$ cat src/rtl/uart_pkg.sv
// Shared UART RX constants: default frame/prescale widths and bit-order encodings.
package uart_pkg;

  localparam int UART_DATA_WIDTH     = 8;
  localparam int UART_PRESCALE_WIDTH = 6;

  localparam logic LSB_FIRST = 1'b0;
  localparam logic MSB_FIRST = 1'b1;

endpackage

$ cat src/rtl/deserializer_cfg.sv
// UART RX deserializer: collects 1..DATA_WIDTH sampled bits, LSB/MSB first, into a right-justified word.
// Latency: P_DATA/P_DATA_VLD one CLK after the final sampling tick; VLD is a single-cycle strobe.
// No backpressure: consumer must take P_DATA on the VLD strobe; deser_en low aborts a partial frame.
module deserializer_cfg
  import uart_pkg::*;
#(
  parameter  int DATA_WIDTH     = UART_DATA_WIDTH,
  parameter  int PRESCALE_WIDTH = UART_PRESCALE_WIDTH,
  localparam int CNT_WIDTH      = $clog2(DATA_WIDTH + 1)
) (
  input  logic                      CLK,
  input  logic                      RST,
  input  logic                      deser_en,
  input  logic                      sampled_bit,
  input  logic [PRESCALE_WIDTH-1:0] edge_cnt,
  input  logic [PRESCALE_WIDTH-1:0] Prescale,
  input  logic [CNT_WIDTH-1:0]      data_len,
  input  logic                      msb_first,
  output logic [DATA_WIDTH-1:0]     P_DATA,
  output logic                      P_DATA_VLD,
  output logic                      busy
);

  logic [CNT_WIDTH-1:0]      bit_cnt;
  logic [CNT_WIDTH-1:0]      len_q;
  logic                      order_q;
  logic [DATA_WIDTH-1:0]     sreg;

  logic [PRESCALE_WIDTH-1:0] last_edge;
  logic                      tick;
  logic                      first;
  logic                      done;
  logic                      cur_order;
  logic [CNT_WIDTH-1:0]      eff_len;
  logic [CNT_WIDTH-1:0]      cur_len;
  logic [CNT_WIDTH-1:0]      cnt_inc;
  logic [DATA_WIDTH-1:0]     base;
  logic [DATA_WIDTH-1:0]     next_sreg;

  // Prescale of 0 wraps to all-ones, so edge 2^W-1 becomes the sampling point.
  assign last_edge = Prescale - PRESCALE_WIDTH'(1);
  assign tick      = deser_en && (edge_cnt == last_edge);
  assign busy      = (bit_cnt != '0);

  always_comb begin
    eff_len = data_len;
    if ((data_len == '0) || (data_len > CNT_WIDTH'(DATA_WIDTH)))
      eff_len = CNT_WIDTH'(DATA_WIDTH);

    // On the first tick the live config applies; afterwards the latched copy does.
    first     = (bit_cnt == '0);
    cur_len   = first ? eff_len   : len_q;
    cur_order = first ? msb_first : order_q;
    base      = first ? '0        : sreg;

    next_sreg = base;
    if (cur_order == MSB_FIRST) begin
      next_sreg = {base[DATA_WIDTH-2:0], sampled_bit};
    end else begin
      for (int i = 0; i < DATA_WIDTH; i++)
        if (CNT_WIDTH'(i) == bit_cnt) next_sreg[i] = sampled_bit;
    end

    cnt_inc = bit_cnt + CNT_WIDTH'(1);
    done    = tick && (cnt_inc == cur_len);
  end

  always_ff @(posedge CLK or posedge RST) begin
    if (RST) begin
      bit_cnt <= '0;
      len_q   <= '0;
      order_q <= LSB_FIRST;
      sreg    <= '0;
    end else if (!deser_en) begin
      bit_cnt <= '0;
    end else if (tick) begin
      sreg    <= next_sreg;
      bit_cnt <= done ? '0 : cnt_inc;
      if (first) begin
        len_q   <= eff_len;
        order_q <= msb_first;
      end
    end
  end

  always_ff @(posedge CLK or posedge RST) begin
    if (RST) begin
      P_DATA     <= '0;
      P_DATA_VLD <= 1'b0;
    end else begin
      P_DATA_VLD <= done;
      if (done) P_DATA <= next_sreg;
    end
  end

endmodule

$ cat config.mk
export PLATFORM = asap7
export DESIGN_NAME = deserializer_cfg
export DESIGN_NICKNAME = d
export VERILOG_FILES = /design/src/rtl/uart_pkg.sv /design/src/rtl/deserializer_cfg.sv
export SDC_FILE = /design/constraint.sdc
export NUM_CORES = 1
export LEC_CHECK = 0
export BUFFER_PORTS_ARGS = -buffer_cell BUFx4_ASAP7_75t_R
export CAP_MARGIN = 10
export CORE_MARGIN = 1.2
export CORE_UTILIZATION = 50
export CORNER = BC
export CTS_BUF_LIST = BUFx4_ASAP7_75t_R BUFx8_ASAP7_75t_R
export DETAILED_ROUTE_END_ITERATION = 16
export PLACE_DENSITY_LB_ADDON = 0.25
export REMOVE_ABC_BUFFERS = 1
export SKIP_CTS_REPAIR_TIMING = 1
export SLEW_MARGIN = 20
export SYNTH_ARGS = -nofsm -noshare
export SYNTH_HDL_FRONTEND = slang
export SYNTH_SLANG_ARGS = --single-unit
export TNS_END_PERCENT = 100
$ cat constraint.sdc
# times in ps, capacitances in fF
create_clock -name CLK -period 265 [get_ports CLK]
set_input_delay 13.25 -clock CLK [delete_from_list [all_inputs] [get_ports CLK]]
set_output_delay 13.25 -clock CLK [all_outputs]
set_load 1 [all_outputs]
$ cat asap7_excerpts/config.mk
# Excerpt of asap7/config.mk
# A value set with ?= is a default, which the design's own settings replace.
export DONT_USE_CELLS          = *x1p*_ASAP7* *xp*_ASAP7*
export DONT_USE_CELLS          += SDF* ICG*
export PLACE_DENSITY ?= 0.60
export MIN_ROUTING_LAYER       ?= M2
export MIN_CLK_ROUTING_LAYER   ?= M4
export MAX_ROUTING_LAYER       ?= M7
$ cat asap7_excerpts/tech.lef
# Excerpt of asap7/lef/asap7_tech_1x_201209.lef
LAYER M2
  TYPE ROUTING ;
  DIRECTION HORIZONTAL ;
  WIDTH 0.018 ;
  PITCH 0.045 0.036 ;
END M2
LAYER M3
  TYPE ROUTING ;
  DIRECTION VERTICAL ;
  PITCH 0.036 ;
  WIDTH 0.018 ;
END M3
LAYER M4
  TYPE ROUTING ;
  DIRECTION HORIZONTAL ;
  PITCH 0.048 ;
  WIDTH 0.024 ;
END M4
LAYER M5
  TYPE ROUTING ;
  DIRECTION VERTICAL ;
  PITCH 0.048 ;
  WIDTH 0.024 ;
END M5
LAYER M6
  TYPE ROUTING ;
  DIRECTION HORIZONTAL ;
  PITCH 0.064 ;
  WIDTH 0.032 ;
END M6
LAYER M7
  TYPE ROUTING ;
  DIRECTION VERTICAL ;
  PITCH 0.064 ;
  WIDTH 0.032 ;
  TYPE ROUTING ;
  DIRECTION VERTICAL ;
END M7
# Excerpt of asap7/lef/asap7sc7p5t_28_R_1x_220121a.lef
SITE asap7sc7p5t
  CLASS CORE ;
  SIZE 0.054 BY 0.270 ;
END asap7sc7p5t
$ cat asap7_excerpts/setRC.tcl
# Excerpt of asap7/setRC.tcl
# Resistance in kohm and capacitance in fF, per um of wire. Final timing uses extracted values instead.
set_layer_rc -layer M2 -resistance 4.62311E-02 -capacitance 1.84542E-01
set_layer_rc -layer M3 -resistance 3.63251E-02 -capacitance 1.53955E-01
set_layer_rc -layer M4 -resistance 2.03083E-02 -capacitance 1.89434E-01
set_layer_rc -layer M5 -resistance 1.93005E-02 -capacitance 1.71593E-01
set_layer_rc -layer M6 -resistance 1.18619E-02 -capacitance 1.76146E-01
set_layer_rc -layer M7 -resistance 1.25311E-02 -capacitance 1.47030E-01
set_wire_rc -signal -resistance 3.23151E-02 -capacitance 1.73323E-01
set_wire_rc -clock -resistance 5.13971E-02 -capacitance 1.44549E-01
$ cat asap7_excerpts/cells.lib
/* An excerpt, not the whole library; the values are those that the flow read. It holds, for a
   selection of cell families, the type with the most total area after synthesis of run 1. Some
   cells of the worst setup path after layout of run 1 are included. Some of that path's arcs have
   their delay table, in full. All files have the units and conditions of the first. Everything else
   is left out. */
/* asap7/lib/NLDM/asap7sc7p5t_AO_RVT_FF_nldm_211120.lib.gz */
library (asap7sc7p5t_AO_RVT_FF_nldm_211120) {
  delay_model : table_lookup;
  capacitive_load_unit (1,ff);
  leakage_power_unit : "1pW";
  time_unit : "1ps";
  voltage_unit : "1V";
  nom_temperature : 0;
  nom_voltage : 0.77;
  operating_conditions (PVT_0P77V_0C) {
    process : 1;
    temperature : 0;
    voltage : 0.77;
  }
  lu_table_template (delay_template_7x7_x1) {
    variable_1 : input_net_transition;
    variable_2 : total_output_net_capacitance;
  }
  cell (AO31x2_ASAP7_75t_R) {
    area : 0.23328;
    leakage_power () {
      value : 141.733;
    }
    pin (Y) {
      direction : output;
      function : "(A1 * A2 * A3) + (B)";
      timing () {
        related_pin : "A2";
        timing_sense : positive_unate;
        timing_type : combinational;
        cell_rise (delay_template_7x7_x1) {
          index_1 ("5, 10, 20, 40, 80, 160, 320");
          index_2 ("1.44, 2.88, 5.76, 11.52, 23.04, 46.08, 92.16");
          values ( \
            "15.7694, 18.3227, 22.7057, 30.6654, 46.0255, 76.4924, 137.292", \
            "16.7558, 19.3087, 23.6916, 31.6592, 47.0192, 77.4866, 138.288", \
            "18.6581, 21.2461, 25.6403, 33.6053, 48.9628, 79.4196, 140.218", \
            "21.4422, 24.0438, 28.4983, 36.5846, 51.9967, 82.4734, 143.285", \
            "25.5048, 28.1472, 32.6413, 40.7105, 56.2372, 86.9325, 147.698", \
            "30.9803, 33.8141, 38.4161, 46.507, 62.0104, 92.5792, 153.621", \
            "38.2458, 41.4264, 46.3433, 54.6071, 70.2682, 100.896, 161.861" \
          );
        }
      }
    }
    pin (A1) {
      direction : input;
      capacitance : 1.23661;
      rise_capacitance : 1.22024;
      fall_capacitance : 1.23661;
    }
    pin (A2) {
      direction : input;
      capacitance : 1.15767;
      rise_capacitance : 1.15767;
      fall_capacitance : 1.15603;
    }
    pin (A3) {
      direction : input;
      capacitance : 1.1476;
      rise_capacitance : 1.1476;
      fall_capacitance : 1.14603;
    }
    pin (B) {
      direction : input;
      capacitance : 0.995971;
      rise_capacitance : 0.995971;
      fall_capacitance : 0.99529;
    }
  }
}
/* asap7/lib/NLDM/asap7sc7p5t_INVBUF_RVT_FF_nldm_220122.lib.gz */
library (asap7sc7p5t_INVBUF_RVT_FF_nldm_211120) {
  cell (INVx1_ASAP7_75t_R) {
    area : 0.04374;
    leakage_power () {
      value : 32.6162;
    }
    pin (Y) {
      direction : output;
      function : "!A";
    }
    pin (A) {
      direction : input;
      capacitance : 0.683716;
      rise_capacitance : 0.683678;
      fall_capacitance : 0.683716;
    }
  }
}
/* asap7/lib/NLDM/asap7sc7p5t_OA_RVT_FF_nldm_211120.lib.gz */
library (asap7sc7p5t_OA_RVT_FF_nldm_211120) {
  cell (OA21x2_ASAP7_75t_R) {
    area : 0.10206;
    leakage_power () {
      value : 118.393;
    }
    pin (Y) {
      direction : output;
      function : "(A1 * B) + (A2 * B)";
    }
    pin (A1) {
      direction : input;
      capacitance : 0.618357;
      rise_capacitance : 0.61012;
      fall_capacitance : 0.618357;
    }
    pin (A2) {
      direction : input;
      capacitance : 0.64849;
      rise_capacitance : 0.64849;
      fall_capacitance : 0.648421;
    }
    pin (B) {
      direction : input;
      capacitance : 0.636321;
      rise_capacitance : 0.636321;
      fall_capacitance : 0.629252;
    }
  }
}
/* asap7/lib/NLDM/asap7sc7p5t_SIMPLE_RVT_FF_nldm_211120.lib.gz */
library (asap7sc7p5t_SIMPLE_RVT_FF_nldm_250407) {
  lu_table_template (delay_template_7x7) {
    variable_1 : input_net_transition;
    variable_2 : total_output_net_capacitance;
  }
  cell (AND4x1_ASAP7_75t_R) {
    area : 0.10206;
    pin (Y) {
      direction : output;
      function : "(A * B * C * D)";
      timing () {
        related_pin : "C";
        timing_sense : positive_unate;
        timing_type : combinational;
        cell_rise (delay_template_7x7) {
          index_1 ("5, 10, 20, 40, 80, 160, 320");
          index_2 ("0.72, 1.44, 2.88, 5.76, 11.52, 23.04, 46.08");
          values ( \
            "21.228, 24.1138, 28.9572, 37.3467, 52.886, 83.1932, 143.601", \
            "21.9798, 24.868, 29.7015, 38.0986, 53.6316, 83.9564, 144.355", \
            "23.4164, 26.2972, 31.1271, 39.5331, 55.0666, 85.3881, 145.799", \
            "25.615, 28.5882, 33.5261, 42.048, 57.6613, 87.979, 148.364", \
            "29.1102, 32.1489, 37.1619, 45.7675, 61.5482, 92.0354, 152.426", \
            "34.3787, 37.5717, 42.7477, 51.4943, 67.2519, 97.8454, 158.496", \
            "41.9928, 45.6135, 51.1884, 60.309, 76.4172, 107.058, 167.746" \
          );
        }
      }
    }
    pin (A) {
      direction : input;
      capacitance : 0.65759;
      rise_capacitance : 0.656388;
      fall_capacitance : 0.65759;
    }
    pin (B) {
      direction : input;
      capacitance : 0.613859;
      rise_capacitance : 0.613859;
      fall_capacitance : 0.603316;
    }
    pin (C) {
      direction : input;
      capacitance : 0.612111;
      rise_capacitance : 0.612111;
      fall_capacitance : 0.600632;
    }
    pin (D) {
      direction : input;
      capacitance : 0.630056;
      rise_capacitance : 0.630056;
      fall_capacitance : 0.617848;
    }
  }
  cell (OR3x1_ASAP7_75t_R) {
    area : 0.08748;
    pin (Y) {
      direction : output;
      function : "(A) + (B) + (C)";
      timing () {
        related_pin : "B";
        timing_sense : positive_unate;
        timing_type : combinational;
        cell_rise (delay_template_7x7) {
          index_1 ("5, 10, 20, 40, 80, 160, 320");
          index_2 ("0.72, 1.44, 2.88, 5.76, 11.52, 23.04, 46.08");
          values ( \
            "10.465, 12.5457, 16.4576, 24.0728, 39.1847, 69.3395, 129.615", \
            "11.9354, 14.0183, 17.9308, 25.5572, 40.6779, 70.8408, 131.114", \
            "14.0867, 16.209, 20.1569, 27.7995, 42.9295, 73.0971, 133.374", \
            "16.8454, 18.9615, 22.9153, 30.5989, 45.7668, 75.9396, 136.217", \
            "20.1797, 22.368, 26.316, 33.9728, 49.1718, 79.4249, 139.688", \
            "23.7771, 26.1307, 30.156, 37.7724, 52.9694, 83.2089, 143.625", \
            "26.5073, 29.2337, 33.5727, 41.271, 56.4909, 86.7424, 147.119" \
          );
        }
      }
    }
    pin (A) {
      direction : input;
      capacitance : 0.653695;
      rise_capacitance : 0.653695;
      fall_capacitance : 0.652467;
    }
    pin (B) {
      direction : input;
      capacitance : 0.613187;
      rise_capacitance : 0.60146;
      fall_capacitance : 0.613187;
    }
    pin (C) {
      direction : input;
      capacitance : 0.646268;
      rise_capacitance : 0.633163;
      fall_capacitance : 0.646268;
    }
  }
}
/* asap7/lib/NLDM/asap7sc7p5t_SEQ_RVT_FF_nldm_220123.lib */
library (asap7sc7p5t_SEQ_RVT_FF_nldm_220123) {
  cell (DFFASRHQNx1_ASAP7_75t_R) {
    area : 0.37908;
    leakage_power () {
      value : 190.671;
    }
    pin (QN) {
      direction : output;
      function : "IQN";
    }
    pin (CLK) {
      direction : input;
      capacitance : 0.503152;
      rise_capacitance : 0.503152;
      fall_capacitance : 0.502958;
    }
    pin (D) {
      direction : input;
      capacitance : 0.623429;
      rise_capacitance : 0.623429;
      fall_capacitance : 0.620511;
    }
    pin (RESETN) {
      direction : input;
      capacitance : 0.802909;
      rise_capacitance : 0.802909;
      fall_capacitance : 0.800303;
    }
    pin (SETN) {
      direction : input;
      capacitance : 1.16446;
      rise_capacitance : 1.16211;
      fall_capacitance : 1.16446;
    }
    ff (IQN,IQNN) {
      clear : "!SETN";
      clocked_on : "CLK";
      next_state : "!D";
      preset : "!RESETN";
    }
  }
}
== After elaboration in Yosys (flattened, before gate mapping) ==
Cells that the tools add are included.

* Output and inout port bits: 10
* Logic and storage cells: 42
* Bits in registers: 26

* Equality and inequality tests: 10
* Mux-type cells: 16
* Add/subtract/negate cells: 2
* $lt $le $gt $ge: 1
* Reduce and logical (&&, ||, !) cells: 7

{| class="wikitable"
|+ Operators with widths
! cell !! number
|-
| 2-to-1 mux 4 bit || 5
|-
| == test 3 x 4 -> 1 bit (first input constant) || 4
|-
| 2-to-1 mux 8 bit || 2
|-
| 2-to-1 mux 1 bit || 9
|-
| == test 2 x 4 -> 1 bit (first input constant) || 2
|-
| zero test 4 bit || 2
|-
| == test 6 bit || 1
|-
| subtractor 6 x 1 -> 6 bit (second input constant) || 1
|-
| adder 4 x 1 -> 4 bit (second input constant) || 1
|-
| == test 1 x 4 -> 1 bit (first input constant) || 1
|-
| == test 4 bit || 1
|-
| > comparator 4 bit (second input constant) || 1
|-
| nonzero test 4 bit || 1
|-
| logical AND 1 bit || 2
|-
| != test 2 x 1 -> 1 bit (second input constant) || 1
|-
| AND reduction 2 bit || 1
|-
| logical OR 1 bit || 1
|}

== Longest topological paths before layout ==
Gate-level depths: netlist of run 1.

* Word-level depth: 9
* Gate-level depth with buffers: 9
* Mapped depth without buffers: 6

== Worst setup path after synthesis of run 1 ==
Ideal clock, no wire load.

* Kind: register to register
* Start point: register bit_cnt[0]
* End point: register P_DATA[0]
* Path slack: 37.0 ps
* Period minus slack after synthesis: 228.0 ps
* Library setup time: 14.7 ps
* Stages on the path, launching flop included: 9
* Buffers on the path: 2
* Arrival time: 213.4 ps
* Cells stage by stage: DFFASRHQNx1 AND4x1 BUFx6f AND3x1 OR3x1 AND4x2 BUFx6f AO31x2 OA21x2

* Longest elaborated chain between the ends: 4

{| class="wikitable"
|+ Ends and longest elaborated chain
! item !! RTL line !! text
|-
| start, declared || deserializer_cfg.sv:24 || <nowiki>logic [CNT_WIDTH-1:0] bit_cnt;</nowiki>
|-
| start signal, assigned || deserializer_cfg.sv:78 || <nowiki>bit_cnt <= done ? '0 : cnt_inc;</nowiki>
|-
| parallel branches: the longest is 4 deep, another holds adder 4 x 1 -> 4 bit || - ||
|-
| end signal, assigned || deserializer_cfg.sv:92 || <nowiki>if (done) P_DATA <= next_sreg;</nowiki>
|-
| end, declared || deserializer_cfg.sv:19 || <nowiki>output logic [DATA_WIDTH-1:0] P_DATA,</nowiki>
|}

Several ways; the timed one is not identified.
A chain may end at the register's enable or synchronous reset.

== Worst setup path in the final report of run 1 ==
* Start point: register bit_cnt[3]
* End point: register P_DATA[1]

* Longest elaborated chain between the ends: 4

{| class="wikitable"
|+ Ends and longest elaborated chain
! item
|-
| parallel branches: the longest is 4 deep, another holds adder 4 x 1 -> 4 bit
|}

Several ways; the timed one is not identified.

== The excerpt's cells in the synthesized netlist of run 1 ==
{| class="wikitable"
|+ Instances and area
! cell type !! number !! area (um2)
|-
| DFFASRHQNx1 || 26 || 9.856
|-
| AO31x2 || 8 || 1.866
|-
| OA21x2 || 17 || 1.735
|-
| INVx1 || 33 || 1.443
|-
| AND4x1 || 9 || 0.919
|-
| OR3x1 || 10 || 0.875
|-
| types not in the excerpt (29) || 113 || 12.189
|-
| all cells || 216 || 28.883
|}

== Slew, load and delay along the final worst setup path of run 1 ==
With extracted wires. A load is pins plus wire; the timer also models wire resistance, so a delay can differ from the table's value at that load.

* Kind: register to register
* Launch clock arrival: 40.1 ps

{| class="wikitable"
|+ Arcs
! cell type !! pins !! edge in and out !! input wire delay (ps) !! slew at the input (ps) !! fanout !! load (fF) !! cell delay (ps) !! output arrival (ps)
|-
| DFFASRHQNx1 || CLK->QN || rise->rise || 0.0 || 20.3 || 2 || 1.60 || 45.4 || 85.5
|-
| AND4x1 || C->Y || rise->rise || 0.2 || 19.4 || 1 || 0.83 || 23.8 || 109.4
|-
| BUFx3 || A->Y || rise->rise || 0.1 || 11.0 || 17 || 16.28 || 25.1 || 134.6
|-
| AND3x1 || C->Y || rise->rise || 4.3 || 40.5 || 2 || 2.26 || 25.9 || 164.8
|-
| OR3x1 || B->Y || rise->rise || 0.3 || 18.8 || 1 || 0.69 || 13.7 || 178.8
|-
| AND4x2 || D->Y || rise->rise || 0.0 || 7.0 || 11 || 15.86 || 48.4 || 227.3
|-
| AO31x2 || A2->Y || rise->rise || 4.6 || 59.5 || 1 || 0.86 || 22.4 || 254.2
|-
| OA21x2 || B->Y || rise->rise || 0.1 || 8.0 || 1 || 0.70 || 15.5 || 269.8
|}

* Arrival time: 269.8 ps
* Required time: 293.9 ps
* Path slack: 24.1 ps

==> run_results.csv, run 1 <==
group,metric,value,unit
clocking,cts_tree,"built",
clocking,cts_root_buffer,"BUFx4",
layout,multiInputGateArea,16.0,µm²
clocking,cts_buffers,3,
route,viasPerCell,6.38,
route,ant_nets,0,
sta,drv_slew,0,
die,die_h,10,µm
layout,area_delta_synth_final,20.2,%
critical_path,crit_arrival,270,ps
sta,setup_viol,0,
sta,hold-worst-slack,8.58,ps
layout,fill_cells,299,
critical_path,r2r_start,"bit_cnt[3]$_DFFE_PP0P_",
critical_path,r2r_cells,7,
sta,fin_setup_tns,0,ps
layout,final_util,63.4,%
yosys,syn_area,28.9,µm²
layout,nNetsFinal,297,
sta,fmax,4150,MHz
die,die_w,10,µm
sta,final_hold_viol_count,0,
power_and_ir_drop,p_leak,20.1,nW
worst_hold_path,hold_path.class,"input pin to flop",
clocking,htree_levels,1,
sta,period_share,90.9,%
grt,track_usage,6.56,%
route,drt-total-wl,525,µm
critical_path,critical_path_required,294,ps
status,status,"finished clean",
grt,grt_pass1_vias,1929,
place,gp_congestion,0.529,
yosys,synth_cell_types,35,
place,dp_hpwl,403,µm
route,vias,2099,
clocking,insertion_delay,41,ps
yosys,yosysMostFrequentCell,"INVx1",
critical_path,max_stage_delay,48,ps
clocking,clk_path_buf_depth,2,
critical_path,end_kind,"flop",
die,core,54.7,µm²
critical_path,endpoint,"P_DATA[1]$_DFFE_PP0P_",
yosys,synthCells,216,
power_and_ir_drop,power_density,10900,mW/mm²
critical_path,slowest_stage,"AND4x2",
layout,layout-drive-gt1-share,38.2,%
critical_path,rrSetupSlack,24,ps
place,portBuffers,30,
run,max_cap_viol_count,0,
layout,regArea,9.86,µm²
die,io_pins,31,
yosys,yosys.area.top_type_share,34.1,%
yosys,dominantRegCellSynth,"DFFASRHQNx1",
layout,n_antenna_cell,0,
sta,rsz0062_at_grt,"false",
critical_path,worstPathCellList,"AND4x1 -> BUFx3 -> AND3x1 -> OR3x1 -> AND4x2 -> AO31x2 -> OA21x2",
clocking,clk_pin_slew_worst_paths,21,ps
die,initial_utilization,52.8,%
critical_path,startpoint_type,"flop",
place,placedCellCount,320,
route,wire_per_inst,1.60,µm
route,first_pass_iters,4,
yosys,seq_area_frac_synth,34.1,%
yosys,avgSynthCellArea,0.134,µm²
route,drt_iter0_markers,55,
layout,final_cells,329,
critical_path,path_class,"flop to flop",
grt,grt_max_degree,27,
sta,finalCriticalPeriod,241,ps
sta,slew_headroom,50.9,%
critical_path,timing.rr.end,"P_DATA[1]$_DFFE_PP0P_",
critical_path,path_max_fanout,17,
yosys,ys_top_cells_by_area,"DFFASRHQNx1 (34%), AO31x2 (6.5%), OA21x2 (6.0%), INVx1 (5.0%), AND3x1 (3.9%)",
grt,grt_pass1_wl,861,µm
clocking,clock-sinks,26,
die,num_rows,27,
grt,overflow,0,
die,dieArea,100,µm²
yosys,yosysWarnings,1,
yosys,synth-seq-cells,26,
power_and_ir_drop,irDropWorstVdd,3.03,mV
power_and_ir_drop,total_power,377,µW
yosys,synthTopCellsByCount,"INVx1 (33), DFFASRHQNx1 (26), OA21x2 (17)",
yosys,synthArstFlopShare,100,%
sta,worst_slew_pin_slew,157,ps
route,drc,0,
yosys,yosys.area.top_type,"DFFASRHQNx1",
sta,skew,2.82,ps
critical_path,critPathLaunch,"bit_cnt[3]$_DFFE_PP0P_",
## logic make-up after synthesis
logic type,Yosys count,share of synthesized area (%)
flops,26,34.1
compound gates,62,26.9
buf+inv,47,10.2
simple gates,71,23.6
other cells,1,0.151
xor+xnor,9,5.05
## where the power goes
| group | leakage (nW) | internal (mW) | switching (mW) |
|---|---|---|---|
| Combinational | 17.0 | 0.0766 | 0.0602 |
| Sequential | 2.73 | 0.133 | 0.0182 |
| Clock | 0.381 | 0.0444 | 0.0452 |
## layer usage
| layer | wire [µm] | GRT usage [%] | share of wire [%] | vias up |
|---|---|---|---|---|
| M5 | 14 | 1.53 | 2.7 | 0 |
| M3 | 262 | 13.3 | 50 | 102 |
| M7 | 0 | 0 | 0 | - |
| M6 | 0 | 0 | 0 | 0 |
| M4 | 39 | 1.47 | 7.4 | 17 |
| M1 | - | - | - | 832 |
| M2 | 209 | 15.3 | 40 | 1148 |
## critical path, delay by kind of cell (launching register included)
kind / cells / cell delay [ps]
simple gates: 4 / 112
flops: 1 / 45
compound gates: 2 / 38
buf+inv: 1 / 25
## worst min path at each step
stage	cells past startpoint	to	slack (ps)	startpoint
after floorplan	2	order_q$_DFFE_PP0P_	24	msb_first
after global placement	1	len_q[3]$_DFFE_PP0P_	39	len_q[3]$_DFFE_PP0P_
after detailed placement	1	len_q[3]$_DFFE_PP0P_	39	len_q[3]$_DFFE_PP0P_
after CTS	3	order_q$_DFFE_PP0P_	-4	msb_first
after global routing	4	order_q$_DFFE_PP0P_	8	msb_first
final	4	order_q$_DFFE_PP0P_	9	msb_first
## cell usage in the layout, fill, tap and decap left out, drive strengths merged
master	synthesis	routed
AOI211	1	1
OAI21	5	5
AND2	6	6
AO21	13	13
DFFASRHQN	26	26
AND4	10	10
OA211	8	8
INV	34	34
AO32	3	3
OR2	7	7
AO221	3	3
TIEHI	1	26
AO31	8	8
NAND2	10	10
OA21	17	17
NOR3	1	1
BUF	13	47
XNOR2	7	7
OR3	10	10
NOR2	11	11
NAND3	1	1
OR5	1	1
AND3	13	13
AOI21	1	1
OAI22	3	3
XOR2	2	2
OR4	1	1
## registers in the layout, indices dropped and copies added (netlist names)
| signal | count |
|---|---|
| P_DATA | 8 |
| P_DATA_VLD | 1 |
| sreg | 8 |
| order_q | 1 |
| bit_cnt | 4 |
| len_q | 4 |
## per-stage QoR
stage | worst slack (ps) | area (µm²)
floorplan | -33.7 | 28.5
global placement | 28.8 | 33.9
detailed placement | 28.6 | 33.9
CTS | 26.9 | 34.4
global route | 18.2 | 34.7
finish | 24.1 | 34.7
## area by class of cell
class | count | area share, %
clock buffer | 4 | 1.39
inverter | 34 | 4.33
timing repair buffer | 43 | 11.9
tie | 26 | 3.28
sequential | 26 | 28.4
tap | 54 | 4.54
multi-input combinational | 142 | 46.2
(Power assumes the default switching activity.)
==> run 2, diff against run 1 <==
--- a/config.mk
+++ b/config.mk
@@ -6,13 +6,14 @@
 export NUM_CORES = 1
 export LEC_CHECK = 0
 export BUFFER_PORTS_ARGS = -buffer_cell BUFx4_ASAP7_75t_R
-export CAP_MARGIN = 10
-export CORE_MARGIN = 1.2
+export CAP_MARGIN = 20
+export CORE_MARGIN = 2
 export CORE_UTILIZATION = 50
 export CORNER = BC
 export CTS_BUF_LIST = BUFx4_ASAP7_75t_R BUFx8_ASAP7_75t_R
 export DETAILED_ROUTE_END_ITERATION = 16
 export PLACE_DENSITY_LB_ADDON = 0.25
+export RECOVER_POWER = 50
 export REMOVE_ABC_BUFFERS = 1
 export SKIP_CTS_REPAIR_TIMING = 1
 export SLEW_MARGIN = 20
==> run_results.csv, run 2 (synthesis gave the netlist of run 1 again) <==
group,metric,value,unit
status,status,"finished clean",
place,dp_hpwl,424,µm
place,dpl_cell_area,33.9,µm²
sta,fmax,4190,MHz
clocking,clock-sinks,26,
clocking,clk_path_buf_depth,2,
clocking,htree_levels,1,
layout,area_delta_synth_final,20.4,%
worst_hold_path,min_from,"msb_first",
power_and_ir_drop,internal-power,254,µW
sta,slew_headroom,50.5,%
sta,final_hold_viol_count,0,
die,core,54.7,µm²
critical_path,worstPathCellList,"BUFx3 -> OR3x1 -> XNOR2x2 -> OR3x1 -> OA211x2 -> BUFx3 -> AND2x4 -> OAI22x1",
die,dieArea,135,µm²
route,top_layer,"M5",
critical_path,critical_path_required,295,ps
layout,layout-drive-gt1-share,38.2,%
layout,final_cells,329,
layout,layout_common_cells,"INVx1 (33), BUFx4 (33), DFFASRHQNx1 (26), TIEHIx1 (26), OA21x2 (17)",
critical_path,crit_family,"simple AND/OR/NAND/NOR gates",
route,viasPerCell,6.40,
critical_path,r2r_cells,8,
clocking,cts_root_buffer,"BUFx4",
layout,design_area,34.8,µm²
power_and_ir_drop,total_power,379,µW
grt,overflow,0,
power_and_ir_drop,p_leak,20.3,nW
die,num_rows,27,
clocking,insertion_delay,42,ps
route,wl_m2,213,µm
critical_path,end_kind,"flop",
critical_path,path_class,"flop to flop",
die,die_w,11.6,µm
place,placedCellCount,320,
power_and_ir_drop,p_seq_share,40.0,%
power_and_ir_drop,irDropWorstVdd,2.94,mV
layout,nNetsFinal,297,
critical_path,r2r_start,"bit_cnt[0]$_DFFE_PP0P_",
grt,grt_pass1_wl,893,µm
place,gp_congestion,0.559,
critical_path,slowest_stage,"DFFASRHQNx1",
sta,drv_slew,0,
route,drt_iter0_markers,66,
grt,track_usage,4.90,%
route,wl_m3,274,µm
sta,setup_viol,0,
power_and_ir_drop,power_density,10900,mW/mm²
route,first_pass_iters,4,
sta,skew,3.24,ps
worst_hold_path,hold_path.class,"input pin to flop",
power_and_ir_drop,pwr-share-clk,23.9,%
clocking,cts_tree,"built",
clocking,clk_pin_slew_worst_paths,22,ps
sta,rsz0062_at_grt,"false",
critical_path,crit_arrival,269,ps
sta,worst_slew_pin_slew,158,ps
power_and_ir_drop,p_switching,125,µW
grt,grt_pass1_vias,1892,
run,max_cap_viol_count,0,
critical_path,rrSetupSlack,26,ps
route,wl_m4,50,µm
critical_path,worst-path-buf-inv,2,
sta,finalCriticalPeriod,239,ps
power_and_ir_drop,switching_share,32.9,%
die,initial_utilization,52.8,%
grt,grt_max_degree,27,
route,drc,0,
power_and_ir_drop,power_frac_comb,36.1,%
clocking,cts_buffers,3,
place,portBuffers,30,
layout,fill_cells,283,
route,ant_nets,0,
route,vias,2105,
critical_path,timing.rr.end,"bit_cnt[3]$_DFFE_PP0P_",
route,drt-total-wl,554,µm
layout,top_regs,"P_DATA: 8 flops, sreg: 8 flops",
critical_path,max_stage_delay,45,ps
critical_path,path_max_fanout,14,
critical_path,startpoint_type,"flop",
worst_hold_path,min_to,"order_q$_DFFE_PP0P_",
layout,n_antenna_cell,0,
die,io_pins,31,
route,wire_per_inst,1.68,µm
die,die_h,11.6,µm
worst_hold_path,hold_depth,4,
sta,period_share,90.2,%
run 2: changes by cell type in the layout (fill, tap and decap cells not counted):
| cell | before | now |
|---|---|---|
| BUFx3 | 8 | 7 |
| BUFx6f | 0 | 1 |
run 2: cell type report:
class	instances	area (µm²)	area share (%)
clock buffer	4	0.481	1.38
inverter	34	1.50	4.32
multi-input combinational	142	16.0	46.1
sequential	26	9.86	28.3
tap	54	1.57	4.53
tie	26	1.14	3.27
timing repair buffer	43	4.18	12.0
run 2: worst register-to-register path, stage delays in order, from the launching register on:
cell         delay [ps]
DFFASRHQNx1          45
BUFx3                26
OR3x1                26
XNOR2x2              23
OR3x1                20
OA211x2              30
BUFx3                26
AND2x4               21
OAI22x1              10
run 2: worst max path at each step:
stage / start / endpoint / slack, ps / cells after the start
2_1_floorplan: bit_cnt[0]$_DFFE_PP0P_ / bit_cnt[1]$_DFFE_PP0P_ / -34 / 6
3_3_place_gp: bit_cnt[0]$_DFFE_PP0P_ / bit_cnt[0]$_DFFE_PP0P_ / 33 / 8
5_1_grt: bit_cnt[0]$_DFFE_PP0P_ / bit_cnt[2]$_DFFE_PP0P_ / 19 / 8
6_report: bit_cnt[0]$_DFFE_PP0P_ / bit_cnt[3]$_DFFE_PP0P_ / 26 / 8
3_5_place_dp: bit_cnt[0]$_DFFE_PP0P_ / bit_cnt[0]$_DFFE_PP0P_ / 30 / 8
4_1_cts: bit_cnt[0]$_DFFE_PP0P_ / bit_cnt[0]$_DFFE_PP0P_ / 28 / 8
run 2: power groups by stage:
stage | Combinational, mW | Clock (mW) | Sequential (mW)
final | 0.137 | 0.0906 | 0.151
after global routing | 0.143 | 0.0963 | 0.152
after CTS | 0.135 | 0.0913 | 0.151
after detailed placement | 0.135 | 0 | 0.154
after global placement | 0.134 | 0 | 0.154
after floorplan | 0.107 | 0 | 0.152
run 2: metal layers:
layer / GRT usage (%) / up-vias
M1: - / 832
M2: 11.4 / 1139
M3: 9.58 / 115
M4: 1.41 / 19
M5: 1.39 / 0
M6: 0 / 0
M7: 0 / -
run 2: through the flow:
stage / hold slack, ps / worst slack (ps) / setup TNS (ps) / utilization [%]
after floorplan: 23.9 / -33.7 / -319 / -
after global placement: 39.5 / 32.8 / 0 / 62.0
after detailed placement: 40.2 / 29.7 / 0 / 62.0
after CTS: -3.70 / 27.6 / 0 / 62.9
after global routing: 7.86 / 19.3 / 0 / 63.5
final: 8.80 / 26.1 / 0 / 63.5
==> run 3, diff against run 2 <==
--- a/config.mk
+++ b/config.mk
@@ -5,13 +5,14 @@
 export SDC_FILE = /design/constraint.sdc
 export NUM_CORES = 1
 export LEC_CHECK = 0
-export BUFFER_PORTS_ARGS = -buffer_cell BUFx4_ASAP7_75t_R
 export CAP_MARGIN = 20
 export CORE_MARGIN = 2
 export CORE_UTILIZATION = 50
 export CORNER = BC
 export CTS_BUF_LIST = BUFx4_ASAP7_75t_R BUFx8_ASAP7_75t_R
 export DETAILED_ROUTE_END_ITERATION = 16
+export DONT_BUFFER_PORTS = 1
+export GPL_TIMING_DRIVEN = 0
 export PLACE_DENSITY_LB_ADDON = 0.25
 export RECOVER_POWER = 50
 export REMOVE_ABC_BUFFERS = 1
==> run_results.csv, run 3 (synthesis gave the netlist of run 1 again) <==
group,metric,value,unit
status,status,"finished, violations left",
status,violations,"negative hold slack",
die,die_w,11.6,µm
grt,grt_max_degree,33,
clocking,cts_buffers,3,
grt,track_usage,4.64,%
grt,grt_pass1_wl,846,µm
layout,layout_common_cells,"INVx1 (33), DFFASRHQNx1 (26), TIEHIx1 (26), BUFx3 (26), OA21x2 (17)",
route,drt-total-wl,576,µm
power_and_ir_drop,power_frac_comb,36.8,%
route,wire_per_inst,1.77,µm
critical_path,path_class,"flop to flop",
critical_path,critical_path_required,295,ps
route,first_pass_iters,3,
sta,finalCriticalPeriod,257,ps
die,initial_utilization,52.8,%
critical_path,r2r_start,"bit_cnt[1]$_DFFE_PP0P_",
die,dieArea,135,µm²
layout,final_common_cell,"INVx1",
sta,final_hold_viol_count,5,
route,drc,0,
critical_path,rrSetupSlack,8,ps
clocking,cts_root_buffer,"BUFx4",
clocking,insertion_delay,43,ps
power_and_ir_drop,p_seq_share,42.9,%
place,dp_hpwl,378,µm
die,num_rows,27,
critical_path,end_kind,"flop",
layout,n_antenna_cell,0,
place,portBuffers,0,
sta,hold-worst-slack,-0.199,ps
critical_path,path_max_fanout,10,
sta,setup_viol,0,
power_and_ir_drop,power_density,10300,mW/mm²
critical_path,timing.rr.end,"P_DATA[3]$_DFFE_PP0P_",
power_and_ir_drop,switching_share,34.3,%
worst_hold_path,hold_path.class,"input pin to async pin",
place,gp_congestion,0.538,
sta,period_share,96.9,%
place,pre_cts_ws,-61.6,ps
layout,top_regs,"P_DATA: 8 flops, sreg: 8 flops",
sta,fmax,3900,MHz
sta,rsz0062_at_grt,"false",
die,die_h,11.6,µm
power_and_ir_drop,pwr-share-clk,20.3,%
grt,grt_pass1_vias,1753,
critical_path,critPathLaunch,"bit_cnt[1]$_DFFE_PP0P_",
grt,overflow,0,
route,ant_nets,0,
power_and_ir_drop,total_power,352,µW
clocking,clk_path_buf_depth,2,
sta,skew,4.35,ps
critical_path,r2r_cells,7,
critical_path,crit_arrival,287,ps
layout,fill_cells,307,
critical_path,startpoint_type,"flop",
power_and_ir_drop,irDropWorstVdd,3.31,mV
power_and_ir_drop,p_leak,20.8,nW
power_and_ir_drop,internal-power,231,µW
layout,nNetsFinal,295,
clocking,clk_pin_slew_worst_paths,24,ps
run,max_cap_viol_count,0,
sta,drv_slew,0,
route,vias,2105,
die,io_pins,31,
route,viasPerCell,6.46,
sta,slew_headroom,50.0,%
layout,multiInputGateArea,16.4,µm²
critical_path,endpoint,"P_DATA[3]$_DFFE_PP0P_",
power_and_ir_drop,p_switching,121,µW
layout,regArea,9.86,µm²
layout,layout-drive-gt1-share,37.5,%
route,drt_iter0_markers,65,
clocking,clock-sinks,26,
layout,area_delta_synth_final,18.4,%
die,core,54.7,µm²
clocking,htree_levels,1,
sta,worst_slew_pin_slew,160,ps
clocking,cts_tree,"built",
sta,fin_ws,8.29,ps
## run 3: changes by cell type in the layout (fill, tap and decap cells not counted)
cell     change
BUFx4       -30
BUFx3       +19
BUFx2        +6
AND4x2       +1
BUFx6f       +1
BUFx8        -1
NAND3x2      +1
## run 3: per-stage QoR
stage	util, %	cell area, µm²	setup TNS (ps)	instances
floorplan	-	28.5	-319	228
global placement	55.0	30.1	-631	282
detailed placement	55.0	30.1	-651	282
CTS	55.6	30.4	-687	285
global route	62.5	34.2	0	326
finish	62.5	34.2	0	326
## run 3: power groups by stage
stage / clock network [mW] / logic (mW) / registers [mW]
after detailed placement: 0 / 0.115 / 0.155
after CTS: 0.0713 / 0.115 / 0.152
after floorplan: 0 / 0.107 / 0.152
after global routing: 0.0751 / 0.135 / 0.153
after global placement: 0 / 0.114 / 0.155
final: 0.0713 / 0.130 / 0.151
## run 3: how the worst min path moves through the flow
| stage | from | end | slack (ps) | depth (start not counted) |
|---|---|---|---|---|
| after floorplan | msb_first | order_q$_DFFE_PP0P_ | 24 | 2 |
| after global placement | deser_en | bit_cnt[1]$_DFFE_PP0P_ | 24 | 2 |
| after detailed placement | data_len[2] | len_q[2]$_DFFE_PP0P_ | 25 | 2 |
| after CTS | data_len[2] | len_q[2]$_DFFE_PP0P_ | -20 | 2 |
| after global routing | sampled_bit | sreg[0]$_DFFE_PP0P_ | 0.8 | 3 |
| final | RST | sreg[6]$_DFFE_PP0P_ | -0.2 | 1 |
## run 3: area by class of cell
| type | count | area share (%) |
|---|---|---|
| multi-input combinational | 144 | 48.1 |
| tie | 26 | 3.33 |
| clock buffer | 3 | 0.896 |
| timing repair buffer | 39 | 9.85 |
| inverter | 34 | 4.39 |
| tap | 54 | 4.61 |
| sequential | 26 | 28.8 |
## run 3: critical path, stage by stage, from the launching register on
cell	delay, ps
DFFASRHQNx1	63
AND4x2	43
AND3x1	24
OA21x2	17
OA211x2	37
BUFx3	23
AO31x2	16
OA21x2	16
## run 3: per-layer routing
metal | vias to the layer above | wire [µm] | track usage [%]
M1 | 831 | - | -
M2 | 1132 | 226 | 11.0
M3 | 124 | 267 | 8.36
M4 | 18 | 60 | 1.91
M5 | 0 | 22 | 1.39
M6 | 0 | 0 | 0
M7 | - | 0 | 0
